Note: the PDK is modified. The flow below ran on IHP SG13G2 with a modified .lib file, in which the cells' delays, pin capacitances and power were randomly rescaled. The results are therefore not those of the original IHP SG13G2. The other PDK files (.lef, .gds, wire RC) are unchanged.

## src/rtl/spi_slave_responder_if.sv

```systemverilog
// spi_slave_responder_if: pin and local-side signals of the SPI responder.
// slave modport is the responder view, master modport the peer/host view.
interface spi_slave_responder_if #(
  parameter int WIDTH = 8
);
  logic             SPI_SCLK;
  logic             SPI_CS;
  logic             SPI_MOSI;
  logic             SPI_MISO;
  logic [WIDTH-1:0] txData;
  logic             txLoad;
  logic             txUsed;
  logic [WIDTH-1:0] rxData;
  logic             rxValid;
  logic             busy;
  logic             frameErr;

  modport slave (
    input  SPI_SCLK, SPI_CS, SPI_MOSI,
    input  txData, txLoad,
    output SPI_MISO, txUsed,
    output rxData, rxValid,
    output busy, frameErr
  );

  modport master (
    output SPI_SCLK, SPI_CS, SPI_MOSI,
    output txData, txLoad,
    input  SPI_MISO, txUsed,
    input  rxData, rxValid,
    input  busy, frameErr
  );
endinterface

```

## src/rtl/spi_slave_responder.sv

```systemverilog
// spi_slave_responder: mode-0 MSB-first SPI slave, oversampled in clk.
// Pins are synchronized, edges detected, words shifted in and out.
module spi_slave_responder #(
  parameter int WIDTH       = 8,
  parameter int SYNC_STAGES = 2
) (
  input  logic                   clk,
  input  logic                   rst,
  spi_slave_responder_if.slave   bus
);
  localparam int CW = $clog2(WIDTH + 1);

  typedef enum logic {
    S_IDLE,
    S_ACTIVE
  } state_t;

  logic [SYNC_STAGES-1:0] r_sclk_sync;
  logic [SYNC_STAGES-1:0] r_cs_sync;
  logic [SYNC_STAGES-1:0] r_mosi_sync;
  logic                   r_sclk_q;
  logic                   r_cs_q;

  logic w_sclk, w_cs, w_mosi;
  logic w_sclk_rise, w_sclk_fall;
  logic w_cs_rise, w_cs_fall;

  logic [WIDTH-1:0] r_tx_hold;

  state_t           r_state, w_state_nxt;
  logic [WIDTH-1:0] r_tx_shift, w_tx_shift_nxt;
  logic [WIDTH-1:0] r_rx_shift, w_rx_shift_nxt;
  logic [CW-1:0]    r_cnt, w_cnt_nxt;
  logic             r_reload, w_reload_nxt;
  logic [WIDTH-1:0] r_rx_data, w_rx_data_nxt;
  logic             r_rx_valid, w_rx_valid_nxt;
  logic             r_tx_used, w_tx_used_nxt;
  logic             r_frame_err, w_frame_err_nxt;
  logic [WIDTH-1:0] w_rx_word;

  // Pin synchronizers plus one registered copy for edge detection.
  // Everything clears to 0, so a CS already low at reset release
  // produces no csFall and a held-high CS produces an ignored csRise.
  always_ff @(posedge clk) begin
    if (rst) begin
      r_sclk_sync <= '0;
      r_cs_sync   <= '0;
      r_mosi_sync <= '0;
      r_sclk_q    <= 1'b0;
      r_cs_q      <= 1'b0;
    end else begin
      r_sclk_sync <= {r_sclk_sync[SYNC_STAGES-2:0], bus.SPI_SCLK};
      r_cs_sync   <= {r_cs_sync[SYNC_STAGES-2:0], bus.SPI_CS};
      r_mosi_sync <= {r_mosi_sync[SYNC_STAGES-2:0], bus.SPI_MOSI};
      r_sclk_q    <= w_sclk;
      r_cs_q      <= w_cs;
    end
  end

  assign w_sclk      = r_sclk_sync[SYNC_STAGES-1];
  assign w_cs        = r_cs_sync[SYNC_STAGES-1];
  assign w_mosi      = r_mosi_sync[SYNC_STAGES-1];
  assign w_sclk_rise = w_sclk & ~r_sclk_q;
  assign w_sclk_fall = ~w_sclk & r_sclk_q;
  assign w_cs_rise   = w_cs & ~r_cs_q;
  assign w_cs_fall   = ~w_cs & r_cs_q;
  assign w_rx_word   = {r_rx_shift[WIDTH-2:0], w_mosi};

  // Hold register: any load is taken, the latest one wins.
  always_ff @(posedge clk) begin
    if (rst) begin
      r_tx_hold <= '0;
    end else if (bus.txLoad) begin
      r_tx_hold <= bus.txData;
    end
  end

  // FSM and datapath state registers.
  always_ff @(posedge clk) begin
    if (rst) begin
      r_state     <= S_IDLE;
      r_tx_shift  <= '0;
      r_rx_shift  <= '0;
      r_cnt       <= '0;
      r_reload    <= 1'b0;
      r_rx_data   <= '0;
      r_rx_valid  <= 1'b0;
      r_tx_used   <= 1'b0;
      r_frame_err <= 1'b0;
    end else begin
      r_state     <= w_state_nxt;
      r_tx_shift  <= w_tx_shift_nxt;
      r_rx_shift  <= w_rx_shift_nxt;
      r_cnt       <= w_cnt_nxt;
      r_reload    <= w_reload_nxt;
      r_rx_data   <= w_rx_data_nxt;
      r_rx_valid  <= w_rx_valid_nxt;
      r_tx_used   <= w_tx_used_nxt;
      r_frame_err <= w_frame_err_nxt;
    end
  end

  // Next-state: CS edges take priority over any SCLK edge.
  always_comb begin
    w_state_nxt     = r_state;
    w_tx_shift_nxt  = r_tx_shift;
    w_rx_shift_nxt  = r_rx_shift;
    w_cnt_nxt       = r_cnt;
    w_reload_nxt    = r_reload;
    w_rx_data_nxt   = r_rx_data;
    w_rx_valid_nxt  = 1'b0;
    w_tx_used_nxt   = 1'b0;
    w_frame_err_nxt = 1'b0;
    unique case (r_state)
      S_IDLE: begin
        if (w_cs_fall) begin
          w_state_nxt    = S_ACTIVE;
          w_tx_shift_nxt = r_tx_hold;
          w_tx_used_nxt  = 1'b1;
          w_cnt_nxt      = '0;
          w_reload_nxt   = 1'b0;
        end
      end
      S_ACTIVE: begin
        if (w_cs_rise) begin
          w_state_nxt     = S_IDLE;
          w_frame_err_nxt = (r_cnt != '0);
          w_cnt_nxt       = '0;
          w_reload_nxt    = 1'b0;
        end else if (w_sclk_rise) begin
          w_rx_shift_nxt = w_rx_word;
          if (r_cnt == CW'(WIDTH - 1)) begin
            w_rx_data_nxt  = w_rx_word;
            w_rx_valid_nxt = 1'b1;
            w_cnt_nxt      = '0;
            w_reload_nxt   = 1'b1;
          end else begin
            w_cnt_nxt = r_cnt + CW'(1);
          end
        end else if (w_sclk_fall) begin
          if (r_reload) begin
            w_tx_shift_nxt = r_tx_hold;
            w_tx_used_nxt  = 1'b1;
            w_reload_nxt   = 1'b0;
          end else begin
            w_tx_shift_nxt = {r_tx_shift[WIDTH-2:0], 1'b0};
          end
        end
      end
      default: w_state_nxt = S_IDLE;
    endcase
  end

  assign bus.busy     = (r_state == S_ACTIVE);
  assign bus.SPI_MISO = bus.busy ? r_tx_shift[WIDTH-1] : 1'b0;
  assign bus.rxData   = r_rx_data;
  assign bus.rxValid  = r_rx_valid;
  assign bus.txUsed   = r_tx_used;
  assign bus.frameErr = r_frame_err;

endmodule
```

## src/flat_wrapper.sv

```systemverilog
// flat-port wrapper written by rule: the top's interface ports become plain ports
module spi_slave_responder_flat 
#(
  parameter int WIDTH       = 8,
  parameter int SYNC_STAGES = 2
)
  (clk, rst, bus_SPI_SCLK, bus_SPI_CS, bus_SPI_MOSI, bus_txData, bus_txLoad, bus_SPI_MISO, bus_txUsed, bus_rxData, bus_rxValid, bus_busy, bus_frameErr);
  spi_slave_responder_if #(.WIDTH(WIDTH)) bus_i ();
  input  logic clk;
  input  logic rst;
  input wire logic [$bits(bus_i.SPI_SCLK)-1:0] bus_SPI_SCLK;
  input wire logic [$bits(bus_i.SPI_CS)-1:0] bus_SPI_CS;
  input wire logic [$bits(bus_i.SPI_MOSI)-1:0] bus_SPI_MOSI;
  input wire logic [$bits(bus_i.txData)-1:0] bus_txData;
  input wire logic [$bits(bus_i.txLoad)-1:0] bus_txLoad;
  output wire logic [$bits(bus_i.SPI_MISO)-1:0] bus_SPI_MISO;
  output wire logic [$bits(bus_i.txUsed)-1:0] bus_txUsed;
  output wire logic [$bits(bus_i.rxData)-1:0] bus_rxData;
  output wire logic [$bits(bus_i.rxValid)-1:0] bus_rxValid;
  output wire logic [$bits(bus_i.busy)-1:0] bus_busy;
  output wire logic [$bits(bus_i.frameErr)-1:0] bus_frameErr;
  assign bus_i.SPI_SCLK = bus_SPI_SCLK;
  assign bus_i.SPI_CS = bus_SPI_CS;
  assign bus_i.SPI_MOSI = bus_SPI_MOSI;
  assign bus_i.txData = bus_txData;
  assign bus_i.txLoad = bus_txLoad;
  assign bus_SPI_MISO = bus_i.SPI_MISO;
  assign bus_txUsed = bus_i.txUsed;
  assign bus_rxData = bus_i.rxData;
  assign bus_rxValid = bus_i.rxValid;
  assign bus_busy = bus_i.busy;
  assign bus_frameErr = bus_i.frameErr;
  spi_slave_responder #(.WIDTH(WIDTH), .SYNC_STAGES(SYNC_STAGES)) u_core (.clk(clk), .rst(rst), .bus(bus_i));
endmodule
```

## config.mk

```make
export PLATFORM = ihp-sg13g2
export DESIGN_NAME = spi_slave_responder_flat
export DESIGN_NICKNAME = d
export VERILOG_FILES = /design/src/rtl/spi_slave_responder_if.sv /design/src/rtl/spi_slave_responder.sv /design/src/flat_wrapper.sv
export SDC_FILE = /design/constraint.sdc
export NUM_CORES = 1
export LEC_CHECK = 0
export BUFFER_PORTS_ARGS = -buffer_cell sg13g2_buf_4
export CAP_MARGIN = 20
export CORE_MARGIN = 20
export CORE_UTILIZATION = 25
export DETAILED_ROUTE_END_ITERATION = 8
export LIB_FILES = /design/modified/sg13g2_stdcell_typ_1p20V_25C.lib
export PLACE_DENSITY_LB_ADDON = 0.3
export SETUP_SLACK_MARGIN = 0.05
export SLEW_MARGIN = 20
export SYNTH_ARGS = -nofsm -noshare
export SYNTH_HDL_FRONTEND = slang
export SYNTH_SLANG_ARGS = --single-unit
```

## constraint.sdc

```tcl
create_clock -name clk -period 0.8 [get_ports clk]
set_input_delay 0.24 -clock clk [delete_from_list [all_inputs] [get_ports clk]]
set_output_delay 0.24 -clock clk [all_outputs]
set_load 0.01 [all_outputs]
```

## ihp-sg13g2_excerpts/config.mk

```make
# Some lines of ihp-sg13g2/config.mk
# A value set with ?= is a default, which the design's own settings replace.
export DONT_USE_CELLS += \
sg13g2_lgcp_1 \
sg13g2_sighold \
sg13g2_slgcp_1 \
sg13g2_dfrbp_2
export MIN_ROUTING_LAYER    ?= Metal2
export MAX_ROUTING_LAYER    ?= Metal5
```

## ihp-sg13g2_excerpts/tech.lef

```lef
# Some lines of ihp-sg13g2/lef/sg13g2_tech.lef
LAYER Metal2
  TYPE ROUTING ;
  DIRECTION VERTICAL ;
  PITCH 0.48 ;
  WIDTH 0.20 ;
END Metal2
LAYER Metal3
  TYPE ROUTING ;
  DIRECTION HORIZONTAL ;
  PITCH 0.42 ;
  WIDTH 0.20 ;
END Metal3
LAYER Metal4
  TYPE ROUTING ;
  DIRECTION VERTICAL ;
  PITCH 0.48 ;
  WIDTH 0.20 ;
END Metal4
LAYER Metal5
  TYPE ROUTING ;
  DIRECTION HORIZONTAL ;
  PITCH 0.42 ;
  WIDTH 0.20 ;
END Metal5
# Some lines of ihp-sg13g2/lef/sg13g2_stdcell.lef
SITE CoreSite
  CLASS CORE ;
  SIZE 0.48 BY 3.78 ;
END CoreSite
```

## ihp-sg13g2_excerpts/setRC.tcl

```tcl
# Some lines of ihp-sg13g2/setRC.tcl
# Resistance in kohm and capacitance in pF, per um of wire. Final timing uses extracted values instead.
set_layer_rc -layer Metal2 -resistance 2.53519E-03 -capacitance 1.69121E-04
set_layer_rc -layer Metal3 -resistance 1.54329E-03 -capacitance 1.82832E-04
set_layer_rc -layer Metal4 -resistance 6.31424E-04 -capacitance 1.66454E-04
set_layer_rc -layer Metal5 -resistance 6.84051E-04 -capacitance 8.57431E-05
set_wire_rc -signal -resistance 2.07259E-03 -capacitance 1.73072E-04
set_wire_rc -clock -resistance 2.48603E-03 -capacitance 1.44812E-04
```

## ihp-sg13g2_excerpts/modified/cells.lib

```liberty
/* modified .lib (not the original values) */
/* An excerpt, not the whole library; the values are the modified ones that the flow read. It holds,
   for a selection of cell families, the type with the most total area after synthesis (run 1). It
   also covers part of the worst setup path after layout (run 1). Some of that path's arcs have
   their delay table, with only the index points near the path's slews and loads. Where several
   tables fit an arc's edges, the slowest sets its delay; tables that set no delay on this path are
   left out. The other tables are samples, cut to their first index points. Other cells, attributes
   and tables are omitted. */
/* /design/modified/sg13g2_stdcell_typ_1p20V_25C.lib (modified) */
library (sg13g2_stdcell_typ_1p20V_25C) {
  delay_model : table_lookup;
  capacitive_load_unit (1,pf);
  leakage_power_unit : "1pW";
  time_unit : "1ns";
  voltage_unit : "1V";
  input_threshold_pct_fall : 50;
  input_threshold_pct_rise : 50;
  nom_voltage : 1.2;
  output_threshold_pct_fall : 50;
  output_threshold_pct_rise : 50;
  slew_lower_threshold_pct_fall : 20;
  slew_lower_threshold_pct_rise : 20;
  slew_upper_threshold_pct_fall : 80;
  slew_upper_threshold_pct_rise : 80;
  power_lut_template (POWER_7x7ds1) {
    variable_1 : input_transition_time;
    variable_2 : total_output_net_capacitance;
  }
  lu_table_template (TIMING_DELAY_7x7ds1) {
    variable_1 : input_net_transition;
    variable_2 : total_output_net_capacitance;
  }
  power_lut_template (passive_POWER_7x1ds1) {
    variable_1 : input_transition_time;
  }
  cell (sg13g2_a21oi_1) {
    area : 9.072;
    cell_leakage_power : 104.174;
    pin (Y) {
      direction : "output";
      function : "!((A1*A2)+B1)";
      timing () {
        related_pin : "A1";
        timing_sense : negative_unate;
        timing_type : combinational;
        cell_rise (TIMING_DELAY_7x7ds1) {
          index_1 ("0.0186, 0.0966");
          index_2 ("0.001, 0.0234, 0.039");
          values ( \
            "0.0328371, 0.125092, 0.188115", \
            "0.0508535, 0.147813, 0.211133" \
          );
        }
      }
    }
    pin (A1) {
      direction : "input";
      capacitance : 0.00364684;
    }
    pin (A2) {
      direction : "input";
      capacitance : 0.00368988;
    }
    pin (B1) {
      direction : "input";
      capacitance : 0.00348273;
    }
  }
  cell (sg13g2_and2_1) {
    area : 9.072;
    cell_leakage_power : 138.986;
    pin (X) {
      direction : "output";
      function : "(A*B)";
      timing () {
        related_pin : "B";
        timing_sense : positive_unate;
        timing_type : combinational;
        cell_rise (TIMING_DELAY_7x7ds1) {
          index_1 ("0.0186, 0.0966, 0.174");
          index_2 ("0.001, 0.0234");
          values ( \
            "0.0439359, 0.0866183", \
            "0.0631048, 0.106277", \
            "0.0761732, 0.120088" \
          );
        }
      }
    }
    pin (A) {
      direction : "input";
      capacitance : 0.00378841;
    }
    pin (B) {
      direction : "input";
      capacitance : 0.00377882;
    }
  }
  cell (sg13g2_buf_1) {
    area : 7.2576;
    cell_leakage_power : 108.111;
    pin (X) {
      direction : "output";
      function : "A";
    }
    pin (A) {
      direction : "input";
      capacitance : 0.00310084;
    }
  }
  cell (sg13g2_buf_8) {
    area : 23.5872;
    pin (X) {
      direction : "output";
      function : "A";
      timing () {
        related_pin : "A";
        timing_sense : positive_unate;
        timing_type : combinational;
        cell_rise (TIMING_DELAY_7x7ds1) {
          index_1 ("0.0186, 0.0966");
          index_2 ("0.001, 0.1872, 0.312");
          values ( \
            "0.0480485, 0.110691, 0.148417", \
            "0.0805635, 0.144218, 0.181815" \
          );
        }
      }
    }
    pin (A) {
      direction : "input";
      capacitance : 0.0117351;
    }
  }
  cell (sg13g2_dfrbpq_1) {
    area : 48.9888;
    cell_leakage_power : 449.254;
    pin (Q) {
      direction : "output";
      function : "IQ";
    }
    pin (CLK) {
      direction : "input";
      capacitance : 0.00288047;
      internal_power () {
        rise_power (passive_POWER_7x1ds1) {
          index_1 ("0.0186, 0.0966, 0.174");
          values ( \
            "0.00673855, 0.0065029, 0.00651901" \
          );
        }
      }
    }
    pin (D) {
      direction : "input";
      capacitance : 0.0014764;
    }
    pin (RESET_B) {
      direction : "input";
      capacitance : 0.00529013;
    }
    ff (IQ,IQN) {
      clear : "RESET_B'";
      clocked_on : "CLK";
      next_state : "D";
    }
  }
  cell (sg13g2_dfrbpq_2) {
    area : 50.8032;
    pin (Q) {
      direction : "output";
      function : "IQ";
      timing () {
        related_pin : "CLK";
        timing_sense : non_unate;
        timing_type : rising_edge;
        cell_rise (TIMING_DELAY_7x7ds1) {
          index_1 ("0.0186, 0.0966");
          index_2 ("0.001, 0.0468");
          values ( \
            "0.0988126, 0.141155", \
            "0.120967, 0.163303" \
          );
        }
      }
    }
    pin (CLK) {
      direction : "input";
      capacitance : 0.00289022;
    }
    pin (D) {
      direction : "input";
      capacitance : 0.00148021;
    }
    pin (RESET_B) {
      direction : "input";
      capacitance : 0.00533595;
    }
    ff (IQ,IQN) {
      clear : "RESET_B'";
      clocked_on : "CLK";
      next_state : "D";
    }
  }
  cell (sg13g2_inv_1) {
    area : 5.4432;
    cell_leakage_power : 55.4428;
    pin (Y) {
      direction : "output";
      function : "!(A)";
    }
    pin (A) {
      direction : "input";
      capacitance : 0.00392841;
    }
  }
  cell (sg13g2_inv_8) {
    area : 18.144;
    pin (Y) {
      direction : "output";
      function : "!(A)";
      timing () {
        related_pin : "A";
        timing_sense : negative_unate;
        timing_type : combinational;
        cell_fall (TIMING_DELAY_7x7ds1) {
          index_1 ("0.0966, 0.174");
          index_2 ("0.001, 0.1872");
          values ( \
            "0.0217594, 0.0825202", \
            "0.0271038, 0.106282" \
          );
        }
      }
    }
    pin (A) {
      direction : "input";
      capacitance : 0.0307575;
    }
  }
  cell (sg13g2_mux2_1) {
    area : 18.144;
    cell_leakage_power : 386.752;
    pin (X) {
      direction : "output";
      function : "(!S*A0)+(S*A1)";
      timing () {
        related_pin : "S";
        timing_sense : negative_unate;
        timing_type : combinational;
        when : "(A0 * !A1)";
        cell_fall (TIMING_DELAY_7x7ds1) {
          index_1 ("0.0186, 0.0966");
          index_2 ("0.001, 0.0234");
          values ( \
            "0.120588, 0.178075", \
            "0.149633, 0.207057" \
          );
        }
      }
      internal_power () {
        related_pin : "S";
        rise_power (POWER_7x7ds1) {
          index_1 ("0.0186, 0.0966");
          index_2 ("0.001, 0.0234, 0.039");
          values ( \
            "0.00508299, 0.00529613, 0.00531153", \
            "0.00503184, 0.00523417, 0.00526687" \
          );
        }
      }
    }
    pin (A0) {
      direction : "input";
      capacitance : 0.0035591;
    }
    pin (A1) {
      direction : "input";
      capacitance : 0.0036923;
    }
    pin (S) {
      direction : "input";
      capacitance : 0.0064644;
    }
  }
  cell (sg13g2_nand2_1) {
    area : 7.2576;
    cell_leakage_power : 132.43;
    pin (Y) {
      direction : "output";
      function : "!(A*B)";
      timing () {
        related_pin : "A";
        timing_sense : negative_unate;
        timing_type : combinational;
        cell_rise (TIMING_DELAY_7x7ds1) {
          index_1 ("0.0186, 0.0966");
          index_2 ("0.001, 0.0234, 0.039");
          values ( \
            "0.0161298, 0.0616708, 0.0923682", \
            "0.031031, 0.0919542, 0.123747" \
          );
        }
      }
    }
    pin (A) {
      direction : "input";
      capacitance : 0.0040403;
    }
    pin (B) {
      direction : "input";
      capacitance : 0.00416937;
    }
  }
  cell (sg13g2_nor2b_1) {
    area : 9.072;
    cell_leakage_power : 169.335;
    pin (Y) {
      direction : "output";
      function : "!(A+!B_N)";
      internal_power () {
        related_pin : "B_N";
        rise_power (POWER_7x7ds1) {
          index_1 ("0.0186, 0.0966, 0.174");
          index_2 ("0.001, 0.0234");
          values ( \
            "0.00227024, 0.00235726", \
            "0.0022184, 0.00232979", \
            "0.00220105, 0.00230336" \
          );
        }
      }
    }
    pin (A) {
      direction : "input";
      capacitance : 0.00420981;
    }
    pin (B_N) {
      direction : "input";
      capacitance : 0.00326294;
    }
  }
  cell (sg13g2_nor3_2) {
    area : 16.3296;
    pin (Y) {
      direction : "output";
      function : "!(A+B+C)";
      timing () {
        related_pin : "C";
        timing_sense : negative_unate;
        timing_type : combinational;
        cell_rise (TIMING_DELAY_7x7ds1) {
          index_1 ("0.0186, 0.0966");
          index_2 ("0.001, 0.0468");
          values ( \
            "0.0305566, 0.167327", \
            "0.0458881, 0.186674" \
          );
        }
      }
    }
    pin (A) {
      direction : "input";
      capacitance : 0.00829395;
    }
    pin (B) {
      direction : "input";
      capacitance : 0.00828259;
    }
    pin (C) {
      direction : "input";
      capacitance : 0.00802346;
    }
  }
  cell (sg13g2_o21ai_1) {
    area : 9.072;
    cell_leakage_power : 158.3;
    pin (Y) {
      direction : "output";
      function : "!((A1+A2)*B1)";
      timing () {
        related_pin : "A1";
        timing_sense : negative_unate;
        timing_type : combinational;
        cell_rise (TIMING_DELAY_7x7ds1) {
          index_1 ("0.0186, 0.0966, 0.174");
          index_2 ("0.001, 0.0234, 0.039");
          values ( \
            "0.062831, 0.210209, 0.311125", \
            "0.0896274, 0.24067, 0.341852", \
            "0.107051, 0.266739, 0.368291" \
          );
        }
      }
    }
    pin (A1) {
      direction : "input";
      capacitance : 0.00350641;
    }
    pin (A2) {
      direction : "input";
      capacitance : 0.00347422;
    }
    pin (B1) {
      direction : "input";
      capacitance : 0.00333802;
    }
  }
  cell (sg13g2_or2_1) {
    area : 9.072;
    cell_leakage_power : 188.428;
    pin (X) {
      direction : "output";
      function : "(A+B)";
      timing () {
        related_pin : "A";
        timing_sense : positive_unate;
        timing_type : combinational;
        cell_rise (TIMING_DELAY_7x7ds1) {
          index_1 ("0.0186, 0.0966");
          index_2 ("0.001, 0.0234");
          values ( \
            "0.05073, 0.110107", \
            "0.0841774, 0.144025" \
          );
        }
      }
    }
    pin (A) {
      direction : "input";
      capacitance : 0.00266625;
    }
    pin (B) {
      direction : "input";
      capacitance : 0.00248089;
    }
  }
  cell (sg13g2_tiehi) {
    area : 7.2576;
    cell_leakage_power : 55.1628;
    pin (L_HI) {
      direction : "output";
      function : "1";
    }
  }
}
```

# results with the modified .lib
**After elaboration in Yosys (flattened, before gate mapping)**

Index checks and enable logic that the tools add are counted.
Widths: inputs -> output; s select.

- Register bits: 48
- Input port bits: 14
- Logic and storage cells: 70

- Add/sub/neg operators: 1
- Equal/unequal tests: 8
- Mux-type cells: 27
- Bitwise gates (word level): 11
- Reductions and logical operators: 8

Operator list:

| kind | count |
|---|---|
| $mux 8 | 5 |
| $mux 4 | 4 |
| $pmux 8 s2 | 1 |
| $mux 1 | 13 |
| $pmux 4 s2 | 1 |
| $reduce_and 4->1 | 2 |
| $not 1->1 | 7 |
| $pmux 1 s2 | 3 |
| $reduce_and 3->1 | 2 |
| $add 4x1->4 const B | 1 |
| $and 1x1->1 | 4 |
| $eq 4x3->1 const B | 1 |
| $ne 2x1->1 const B | 2 |
| $ne 2x2->1 const B | 2 |
| $ne 4x1->1 const B | 1 |
| $ne 4x4->1 const B | 1 |
| $reduce_bool 4->1 | 1 |
| $reduce_or 4->1 | 1 |
| $ne 3x1->1 const B | 1 |
| $reduce_or 3->1 | 1 |
| $reduce_and 2->1 | 1 |

**Longest topological paths before layout**

Gate-level depths: netlist (run 1).

- Word-level depth: 6
- Depth in mapped cells: 6
- Depth with buffers taken out: 4

**Worst setup path after synthesis (run 1)**

OpenSTA, ideal clock, no wires.

- Kind: register -> register
- From: register u_core.r_state, in the netlist u_core.bus.busy
- To: register u_core.r_rx_data[0], in the netlist u_core.bus.rxData[0]
- Library setup time: 0.071 ns
- Arrival: 0.701 ns
- Required time: 0.729 ns
- Slack: 0.029 ns
- Cell stages (with the launch flop): 7
- Clock period less this slack: 0.771 ns
- Path through: dfrbpq_1 -> buf_16 -> inv_8 -> nor3_2 -> and2_1 -> buf_8 -> mux2_1

- Cells in the longest elaborated chain, start to end: 1

RTL lines:

| what | RTL line | text |
|---|---|---|
| from (decl) | spi_slave_responder.sv:30 | `state_t r_state, w_state_nxt;` |
| from (signal assigned) | spi_slave_responder.sv:91 | `r_state <= w_state_nxt;` |
| $reduce_and 4->1 (no source line) | - |  |
| to (signal assigned) | spi_slave_responder.sv:96 | `r_rx_data <= w_rx_data_nxt;` |
| to (decl) | spi_slave_responder.sv:35 | `logic [WIDTH-1:0] r_rx_data, w_rx_data_nxt;` |

No other way between the ends.
A chain may end at the register's enable or synchronous reset.

**Worst setup path after layout (run 1)**

Same ends and word-level chain as after synthesis.

**Use of the excerpt's cells after synthesis (run 1)**

Cells by type:

| cell | count | area (µm²) |
|---|---|---|
| dfrbpq_1 | 48 | 2351.5 |
| nor2b_1 | 34 | 308.4 |
| mux2_1 | 15 | 272.2 |
| nand2_1 | 36 | 261.3 |
| a21oi_1 | 25 | 226.8 |
| buf_1 | 9 | 65.3 |
| and2_1 | 3 | 27.2 |
| inv_1 | 5 | 27.2 |
| buf_8 | 1 | 23.6 |
| inv_8 | 1 | 18.1 |
| o21ai_1 | 2 | 18.1 |
| nor3_2 | 1 | 16.3 |
| or2_1 | 1 | 9.1 |
| tiehi | 1 | 7.3 |
| other types (14) | 44 | 480.7 |
| total | 226 | 4113.2 |

**Slew, load and delay along the final worst setup path (run 1)**

Extracted parasitics: loads include the wires, and delays are computed at the effective capacitance, not at the whole load.

- Kind: register -> register
- Launch clock arrival: 0.2054 ns

Arc by arc:

| cell | timing arc | transitions | wire delay to the input (ns) | slew at the input (ns) | load capacitance (pF) | arc delay (ns) |
|---|---|---|---|---|---|---|
| dfrbpq_2 | CLK to Q | rise to rise | 0.0000 | 0.0384 | 0.0318 | 0.1328 |
| buf_2 | A to X | rise to rise | 0.0002 | 0.0445 | 0.0537 | 0.1274 |
| inv_8 | A to Y | rise to fall | 0.0006 | 0.0997 | 0.0311 | 0.0318 |
| nor3_2 | C to Y | fall to rise | 0.0003 | 0.0212 | 0.0108 | 0.0603 |
| and2_1 | B to X | rise to rise | 0.0001 | 0.0673 | 0.0169 | 0.0864 |
| buf_8 | A to X | rise to rise | 0.0001 | 0.0499 | 0.0698 | 0.0836 |
| mux2_1 | S to X | rise to fall | 0.0008 | 0.0408 | 0.0052 | 0.1396 |

- Arrival: 0.8696 ns
- Required time: 0.9400 ns
- Slack: 0.0705 ns

# results with the modified .lib
==> out/metrics.yaml, run 1 <==
cts_tree: "built"
ant_nets: 0
crit_start: "u_core.bus.busy"
slew_headroom_pct: 91.0
clk_latency_ns: 0.21
cts-hold-fix-buffers: 0
timing.hold.ws_ns: 0.137
initial_core_util_pct: 25.8
synth_top_area_share_pct: 57.2
die_w_um: 168
grt_max_degree: 9
place.gp.congestion: 0.469
worst-setup-path-type: "flip-flop to flip-flop"
synth_comb_area_leader: "simple AND/OR/NAND/NOR gates"
dr_wl_metal3_mm: 2.52
skew_ns: 0.00503
cap_violations: 0
fp-row-count: 33
max_freq_ghz: 1.37
clkSinkCount: 48
p_per_area_mw_per_mm2: 624
nNetsFinal: 337
core_mm2: 0.0159
first_iter_violations: 73
synth_area_per_cell_um2: 18.2
synth_area_leaders: "dfrbpq_1 (57%), nor2b_1 (7.5%), mux2_1 (6.6%)"
synth_sequential_area_ratio_pct: 57.2
outcome: "completed"
avgViaCountPerCell: 4.91
yosys_register_bits: 48
areaGrowthSynthToFinish_pct: 24.6
nWellTaps: 0
synth_compound_area_share_pct: 7.85
dieArea_mm2: 0.0283
rsz0062_at_grt: "yes"
drv_fanout: 0
first_global_vias: 1743
synth_cell_types: 28
syn_inst: 226
crit_fanout: 8
setup_viol: 0
hpwl_mm: 4.79
holdCritStartpoint: "bus_SPI_CS"
cts_root_buf: "buf_4"
synth_xor_area_share_pct: 0
min_period_ns: 0.730
worstSetupEndpointType: "flip-flop"
drc: 0
drt-total-wl_mm: 6.13
drtPass1Iterations: 4
mappedNetlistArea_mm2: 0.00411
leakagePower_nw: 666
antenna_found_initial: 0
ys.warnings.count: 1
numCtsBuffers: 9
yosys.area_share.simple_pct: 23.5
drive_gt1_share_pct: 15.5
hold_violations: 0
io_buffer_count: 26
worstPathArrival_ns: 0.87
vias: 1612
cp.required_ns: 0.94
overflow: 0
pin_count: 27
antenna_cells: 0
h-tree-depth: 3
tns_ns: 0
wl_metal4_um: 48
period_share_pct: 91.2
clk_path_buf_depth: 2
slew_viol_final: 0
critPathLaunchType: "flip-flop"
wl_metal2_mm: 3.56
synthMuxAreaShare_pct: 6.62
grt_usage_pct: 3.22
tightest_slew_ns: 0.226
post_drt_wl_per_cell_um: 18.7
yosysTopAreaCell: "dfrbpq_1"
ir_worst_vdd_uv: 5810
cts.reportedPaths.clkPinSlew_ns: 0.04
grt_pass1_wl_mm: 10.2
holdCritPathClass: "primary input to flip-flop"
rr_startpoint: "u_core.bus.busy"
fp.dieH_um: 168
[cell usage in the layout (no fill, tap or decap), types with 3 or more instances in the layout]
cell type,n
tiehi,48
dfrbpq_1,47
nand2_1,36
buf_4,35
nor2b_1,34
a21oi_1,25
buf_1,22
nand2b_1,19
mux2_1,15
buf_2,6
inv_1,5
nand3_1,4
nor3_1,4
buf_8,4
a221oi_1,3
[synth_stat cells (all sizes together)]
| cell type | number |
|---|---|
| a21o | 1 |
| a21oi | 25 |
| a221oi | 3 |
| a22oi | 2 |
| and2 | 3 |
| and4 | 1 |
| buf | 12 |
| dfrbpq | 48 |
| inv | 6 |
| mux2 | 15 |
| nand2 | 37 |
| nand2b | 20 |
| nand3 | 4 |
| nand4 | 2 |
| nor2 | 2 |
| nor2b | 34 |
| nor3 | 5 |
| nor4 | 2 |
| o21ai | 2 |
| or2 | 1 |
| tiehi | 1 |
[where the power goes]
part	switching (mW)	internal [mW]
clock	0.567	0.410
sequential	0.0189	2.01
combinational	0.121	0.0735
[final timing paths]
| check | end | slack (ns) | cells after the start |
|---|---|---|---|
| setup / recovery | u_core.bus.rxData[0] | 0.07 | 6 |
| hold / removal | u_core.r_cs_sync[0] | 0.14 | 2 |
| setup reg to reg | u_core.bus.rxData[0] | 0.07 | 6 |
| hold reg to reg | u_core.r_sclk_sync[1] | 0.16 | 1 |
[metrics by stage]
step           setup WS (ns)  area, um2  std cells  power, mW  util [%]
2_1_floorplan         0.0696       4460        273       2.17         -
3_3_place_gp          0.0977       4910        311       2.24      30.8
3_5_place_dp          0.0878       4910        311       2.24      30.8
4_1_cts               0.0552       5100        328       3.24      32.0
5_1_grt               0.0397       5130        328       3.37      32.2
6_report              0.0705       5130        328       3.20      32.2
[worst max-delay path, cell delays in order, from the launching register on]
cell and delay (ns):
dfrbpq_2 0.13, buf_2 0.13, inv_8 0.03, nor3_2 0.06, and2_1 0.09, buf_8 0.08
mux2_1 0.14
[state kept, by name, indices dropped and copies added, names as in the netlist, 2 cells and up]
signal,cells
u_core.r_tx_shift,8
u_core.r_cnt,4
u_core.r_mosi_sync,2
u_core.r_sclk_sync,2
u_core.bus.rxData,8
u_core.r_cs_sync,2
u_core.r_tx_hold,8
u_core.r_rx_shift,7
[layer usage]
layer / vias to the layer above / global-route usage [%] / share of wire, %
Metal3: 14 / 5.03 / 41
Metal5: - / 0 / 0
Metal2: 661 / 8.25 / 58
Metal1: 937 / - / -
Metal4: 0 / 0 / 0.78
[cells by family after synthesis]
logic type             count (synthesis)
other                                  1
buffers and inverters                 18
AO/OA/AOI/OAI                         33
multiplexers                          15
flip-flops                            48
AND/OR/NAND/NOR                      111
[area by class of cell]
class | count | area [um2]
clock buffers | 16 | 181
flip-flops and latches | 48 | 2350
repair buffers | 51 | 635
fillers | 1066 | 10800
inverters | 6 | 45.4
multi-input cells | 159 | 1560
tie cells | 48 | 348
[timing repair]
action,4_1_cts,5_1_grt
pin swaps,0,1
hold endpoints to repair,0,0
setup endpoints to repair,2,3
setup buffers,1,0
gates resized for setup,1,4
Power figures use the tool's default switching activity.
==> run 2: changes to the inputs <==
--- a/config.mk
+++ b/config.mk
@@ -5,7 +5,7 @@
 export SDC_FILE = /design/constraint.sdc
 export NUM_CORES = 1
 export LEC_CHECK = 0
-export BUFFER_PORTS_ARGS = -buffer_cell sg13g2_buf_4
+export BUFFER_PORTS_ARGS = -buffer_cell sg13g2_buf_2
 export CAP_MARGIN = 20
 export CORE_MARGIN = 20
 export CORE_UTILIZATION = 25
# results with the modified .lib
==> run 2 against run 1 <==
  * Core utilization is 0.49 points lower
  * Fmax is 3.0% lower
  * Non-clock buffer count is 2 higher
  * Highest routed layer unchanged
  * Worst setup slack worse by 0.023 ns
  * Critical path depth stayed put
  * Power is 1.2% higher
  * Largest cell class unchanged
==> out/metrics.yaml, run 2 (synthesis gave the netlist of run 1 again) <==
avgViaCountPerCell: 5.06
slew_viol_final: 0
first_iter_violations: 45
dp_slack_ns: 0.0629
overflow: 0
ant_nets: 0
p_per_area_mw_per_mm2: 641
rr_startpoint: "u_core.bus.busy"
initial_core_util_pct: 25.8
nWellTaps: 0
final_common_cell: "tiehi"
mostFrequentLayoutCells: "tiehi (48), dfrbpq_1 (47), nand2_1 (36)"
critPathLaunchType: "flip-flop"
timing.hold.ws_ns: 0.134
antenna_found_initial: 0
max_freq_ghz: 1.33
tns_ns: 0
setup_viol: 0
holdCritPathClass: "primary input to flip-flop"
fp-row-count: 33
worstSetupEndpointType: "flip-flop"
period_share_pct: 94.1
worst-setup-path-type: "flip-flop to flip-flop"
grt_pass1_wl_mm: 10.2
first_global_vias: 1729
crit_fanout: 8
core_mm2: 0.0159
dieArea_mm2: 0.0283
cts.reportedPaths.clkPinSlew_ns: 0.04
fp.dieH_um: 168
areaGrowthSynthToFinish_pct: 22.7
ir_worst_vdd_uv: 6070
crit_start: "u_core.bus.busy"
die_w_um: 168
cts_root_buf: "buf_4"
rsz0062_at_grt: "yes"
clkSinkCount: 48
hpwl_mm: 4.77
cp.required_ns: 0.94
utilization_pct: 31.7
drc: 0
pin_count: 27
drv_fanout: 0
cts_tree: "built"
leakagePower_nw: 668
layout.cells.non_filler: 330
min_period_ns: 0.752
drtPass1Iterations: 4
dp.cells: 313
antenna_cells: 0
tightest_slew_ns: 0.210
post_drt_wl_per_cell_um: 19.3
clk_latency_ns: 0.21
numCtsBuffers: 9
h-tree-depth: 3
slew_headroom_pct: 91.6
outcome: "completed"
worstPathArrival_ns: 0.90
grt_usage_pct: 3.24
skew_ns: 0.00627
clk_path_buf_depth: 2
io_buffer_count: 26
holdCritStartpoint: "bus_SPI_MOSI"
place.gp.congestion: 0.472
hold_violations: 0
vias: 1670
nNetsFinal: 339
grt_max_degree: 9
cap_violations: 0
drive_gt1_share_pct: 16.4
cts-hold-fix-buffers: 0
fin_ws_ns: 0.0475
drt-total-wl_mm: 6.35
## run 2: cell count changes in the layout (fill, tap and decap cells not counted), sizes merged
cell	previous run	this run
buf	67	69
## run 2: layout make-up
type | instances | area, um2
clock buffers | 16 | 181
fillers | 1065 | 10900
inverters | 6 | 45.4
multi-input cells | 159 | 1560
flip-flops and latches | 48 | 2350
tie cells | 48 | 348
repair buffers | 53 | 559
## run 2: per-layer routing
metal / part of all wire (%) / up-vias / global-route usage (%) / routed length, um
Metal1: - / 943 / - / -
Metal3: 42 / 20 / 5.05 / 2680
Metal5: 0 / - / 0 / 0
Metal4: 1.2 / 0 / 0 / 75
Metal2: 57 / 707 / 8.27 / 3590
## run 2: worst paths after layout
| check | endpoint | depth (start not counted) | slack [ns] |
|---|---|---|---|
| max | u_core.bus.rxData[1] | 6 | 0.05 |
| min reg2reg | u_core.r_cs_sync[1] | 1 | 0.15 |
| min | u_core.r_mosi_sync[0] | 2 | 0.13 |
| max reg2reg | u_core.bus.rxData[1] | 6 | 0.05 |
## run 2: stage by stage
step | cell area, um2 | power [mW]
floorplan | 4460 | 2.17
global placement | 4860 | 2.25
detailed placement | 4860 | 2.25
CTS | 5050 | 3.28
global route | 5050 | 3.40
finish | 5050 | 3.24
## run 2: critical path, cell delays in order, from the launching register on
cell      delay [ns]
dfrbpq_2        0.12
buf_1           0.15
inv_8           0.04
nor3_2          0.06
and2_1          0.09
buf_8           0.09
mux2_1          0.14
## run 2: power by group
| part | switching, mW | total [mW] | internal [mW] |
|---|---|---|---|
| combinational | 0.127 | 0.203 | 0.0755 |
| clock | 0.599 | 1.01 | 0.411 |
| sequential | 0.0176 | 2.02 | 2.01 |
## run 2: what timing repair did
item                                    4_1_cts  5_1_grt
endpoints found under the setup margin        2       23
resized for setup                             0        1
pin swaps                                     1        0
setup buffers                                 1        0
gates cloned                                  0        0
==> run 3: changes to the inputs <==
--- a/config.mk
+++ b/config.mk
@@ -6,7 +6,7 @@
 export NUM_CORES = 1
 export LEC_CHECK = 0
 export BUFFER_PORTS_ARGS = -buffer_cell sg13g2_buf_2
-export CAP_MARGIN = 20
+export CAP_MARGIN = 25
 export CORE_MARGIN = 20
 export CORE_UTILIZATION = 25
 export DETAILED_ROUTE_END_ITERATION = 8
==> constraint.sdc (replaced) <==
create_clock -name clk -period 0.8 [get_ports clk]
set_input_delay 0.04 -clock clk [delete_from_list [all_inputs] [get_ports clk]]
set_output_delay 0.04 -clock clk [all_outputs]
set_load 0.01 [all_outputs]
# results with the modified .lib
==> run 3 against run 2 <==
  * Sequential power about the same
  * Non-clock buffer count up 7
  * Core utilization up 0.63 points
  * Critical path type is now primary input to flip-flop
  * Largest power group unchanged
==> out/metrics.yaml, run 3 (synthesis gave the netlist of run 1 again) <==
outcome: "completed"
clk_path_buf_depth: 2
nWellTaps: 0
antenna_cells: 0
pin_count: 27
core_mm2: 0.0159
fp.dieH_um: 168
min_period_ns: 0.712
drt-total-wl_mm: 6.41
cap_violations: 0
drtPass1Iterations: 4
clk_latency_ns: 0.21
post_drt_wl_per_cell_um: 19.0
first_global_vias: 1715
antenna_found_initial: 0
final_common_cell: "tiehi"
initial_core_util_pct: 25.8
clkSinkCount: 48
grt_pass1_wl_mm: 10.2
io_buffer_count: 26
leakagePower_nw: 658
hold_violations: 0
holdCritStartpoint: "bus_txLoad"
worstSetupEndpointType: "flip-flop"
avgViaCountPerCell: 4.93
crit_path_cell_trace: "dlygate4sd3_1, buf_2, a21oi_1, dlygate4sd3_1"
place.gp.congestion: 0.472
critPathSlowestCell: "dlygate4sd3_1"
switching_share_pct: 22.6
numCtsBuffers: 9
critPathBufInv: 3
mostFrequentLayoutCells: "tiehi (48), dfrbpq_1 (47), nand2_1 (36)"
tns_ns: 0
cts.reportedPaths.clkPinSlew_ns: 0.04
fp-row-count: 33
p_switching_mw: 0.732
cp.required_ns: 0.94
drive_gt1_share_pct: 14.2
slew_viol_final: 0
hpwl_mm: 4.80
p_per_area_mw_per_mm2: 628
period_share_pct: 89.0
drv_fanout: 0
rsz0062_at_grt: "no"
cts_root_buf: "buf_4"
layout.cells.non_filler: 337
vias: 1660
critPathLaunchType: "primary input"
max_stage_delay_ns: 0.32
max_freq_ghz: 1.40
die_w_um: 168
setup_viol: 0
nNetsFinal: 346
ir_worst_vdd_uv: 13800
holdCritPathClass: "primary input to flip-flop"
skew_ns: 0.00555
ant_nets: 0
h-tree-depth: 3
drc: 0
crit_fanout: 8
worstPathArrival_ns: 0.85
grt_usage_pct: 3.27
crit_top_cell: "dlygate4sd3_1"
seq_power_share_pct: 62.7
rr_startpoint: "u_core.r_cs_sync[1]"
dieArea_mm2: 0.0283
areaGrowthSynthToFinish_pct: 25.1
first_iter_violations: 70
cts_tree: "built"
power_frac_comb_pct: 6.5
tightest_slew_ns: 0.237
overflow: 0
cp_top_family: "buffers and inverters"
grt_max_degree: 9
crit_start: "rst"
intPower_mw: 2.50
clkPwrFrac_pct: 30.8
slew_headroom_pct: 90.5
worst-setup-path-type: "primary input to flip-flop"
dp.cells: 307
-- run 3: worst paths after layout --
kind | to | slack (ns) | cells past startpoint
setup reg to reg | u_core.r_tx_shift[2] | 0.09 | 4
hold / removal | u_core.r_tx_hold[7] | 0.1 | 4
setup / recovery | u_core.r_tx_hold[1] | 0.09 | 4
hold reg to reg | u_core.r_cs_sync[1] | 0.16 | 1
-- run 3: metal layers --
| layer | track usage, % | wire length, um | up-vias |
|---|---|---|---|
| Metal5 | 0 | 0 | - |
| Metal4 | 0 | 79 | 0 |
| Metal3 | 5.21 | 2660 | 13 |
| Metal2 | 8.22 | 3670 | 690 |
| Metal1 | - | - | 957 |
-- run 3: what timing repair did --
item / 4_1_cts / 5_1_grt
hold buffers: 14 / 0
resized for setup: 0 / 2
endpoints found under the setup margin: 0 / 12
setup buffers: 0 / 0
endpoints found under the hold margin: 12 / 0
-- run 3: metrics by stage --
stage | utilization [%] | power [mW] | setup WS, ns | hold WS, ns | cell area, um2
4_1_cts | 32.3 | 3.31 | 0.0578 | 0.0788 | 5140
3_3_place_gp | 29.7 | 2.22 | 0.0944 | 0.149 | 4730
2_1_floorplan | - | 2.17 | 0.0708 | 0.0957 | 4460
3_5_place_dp | 29.7 | 2.23 | 0.0742 | 0.149 | 4730
5_1_grt | 32.3 | 3.42 | 0.0500 | 0.102 | 5150
6_report | 32.3 | 3.24 | 0.0878 | 0.0973 | 5150
-- run 3: worst min-delay path: stages --
cell     delay [ns]
buf_2          0.05
buf_1          0.12
nand2_1        0.04
a21oi_1        0.03
-- run 3: layout make-up --
cell class	instances	area (um2)
fillers	1086	10800
repair buffers	60	651
tie cells	48	348
clock buffers	16	181
flip-flops and latches	48	2350
multi-input cells	159	1570
inverters	6	45.4
-- run 3: power by group through the flow --
stage,Combinational [mW],Sequential (mW),Clock [mW]
finish,0.211,2.03,0.997
global route,0.239,2.03,1.15
CTS,0.211,2.03,1.07
detailed placement,0.175,2.05,0
global placement,0.173,2.05,0
floorplan,0.125,2.05,0
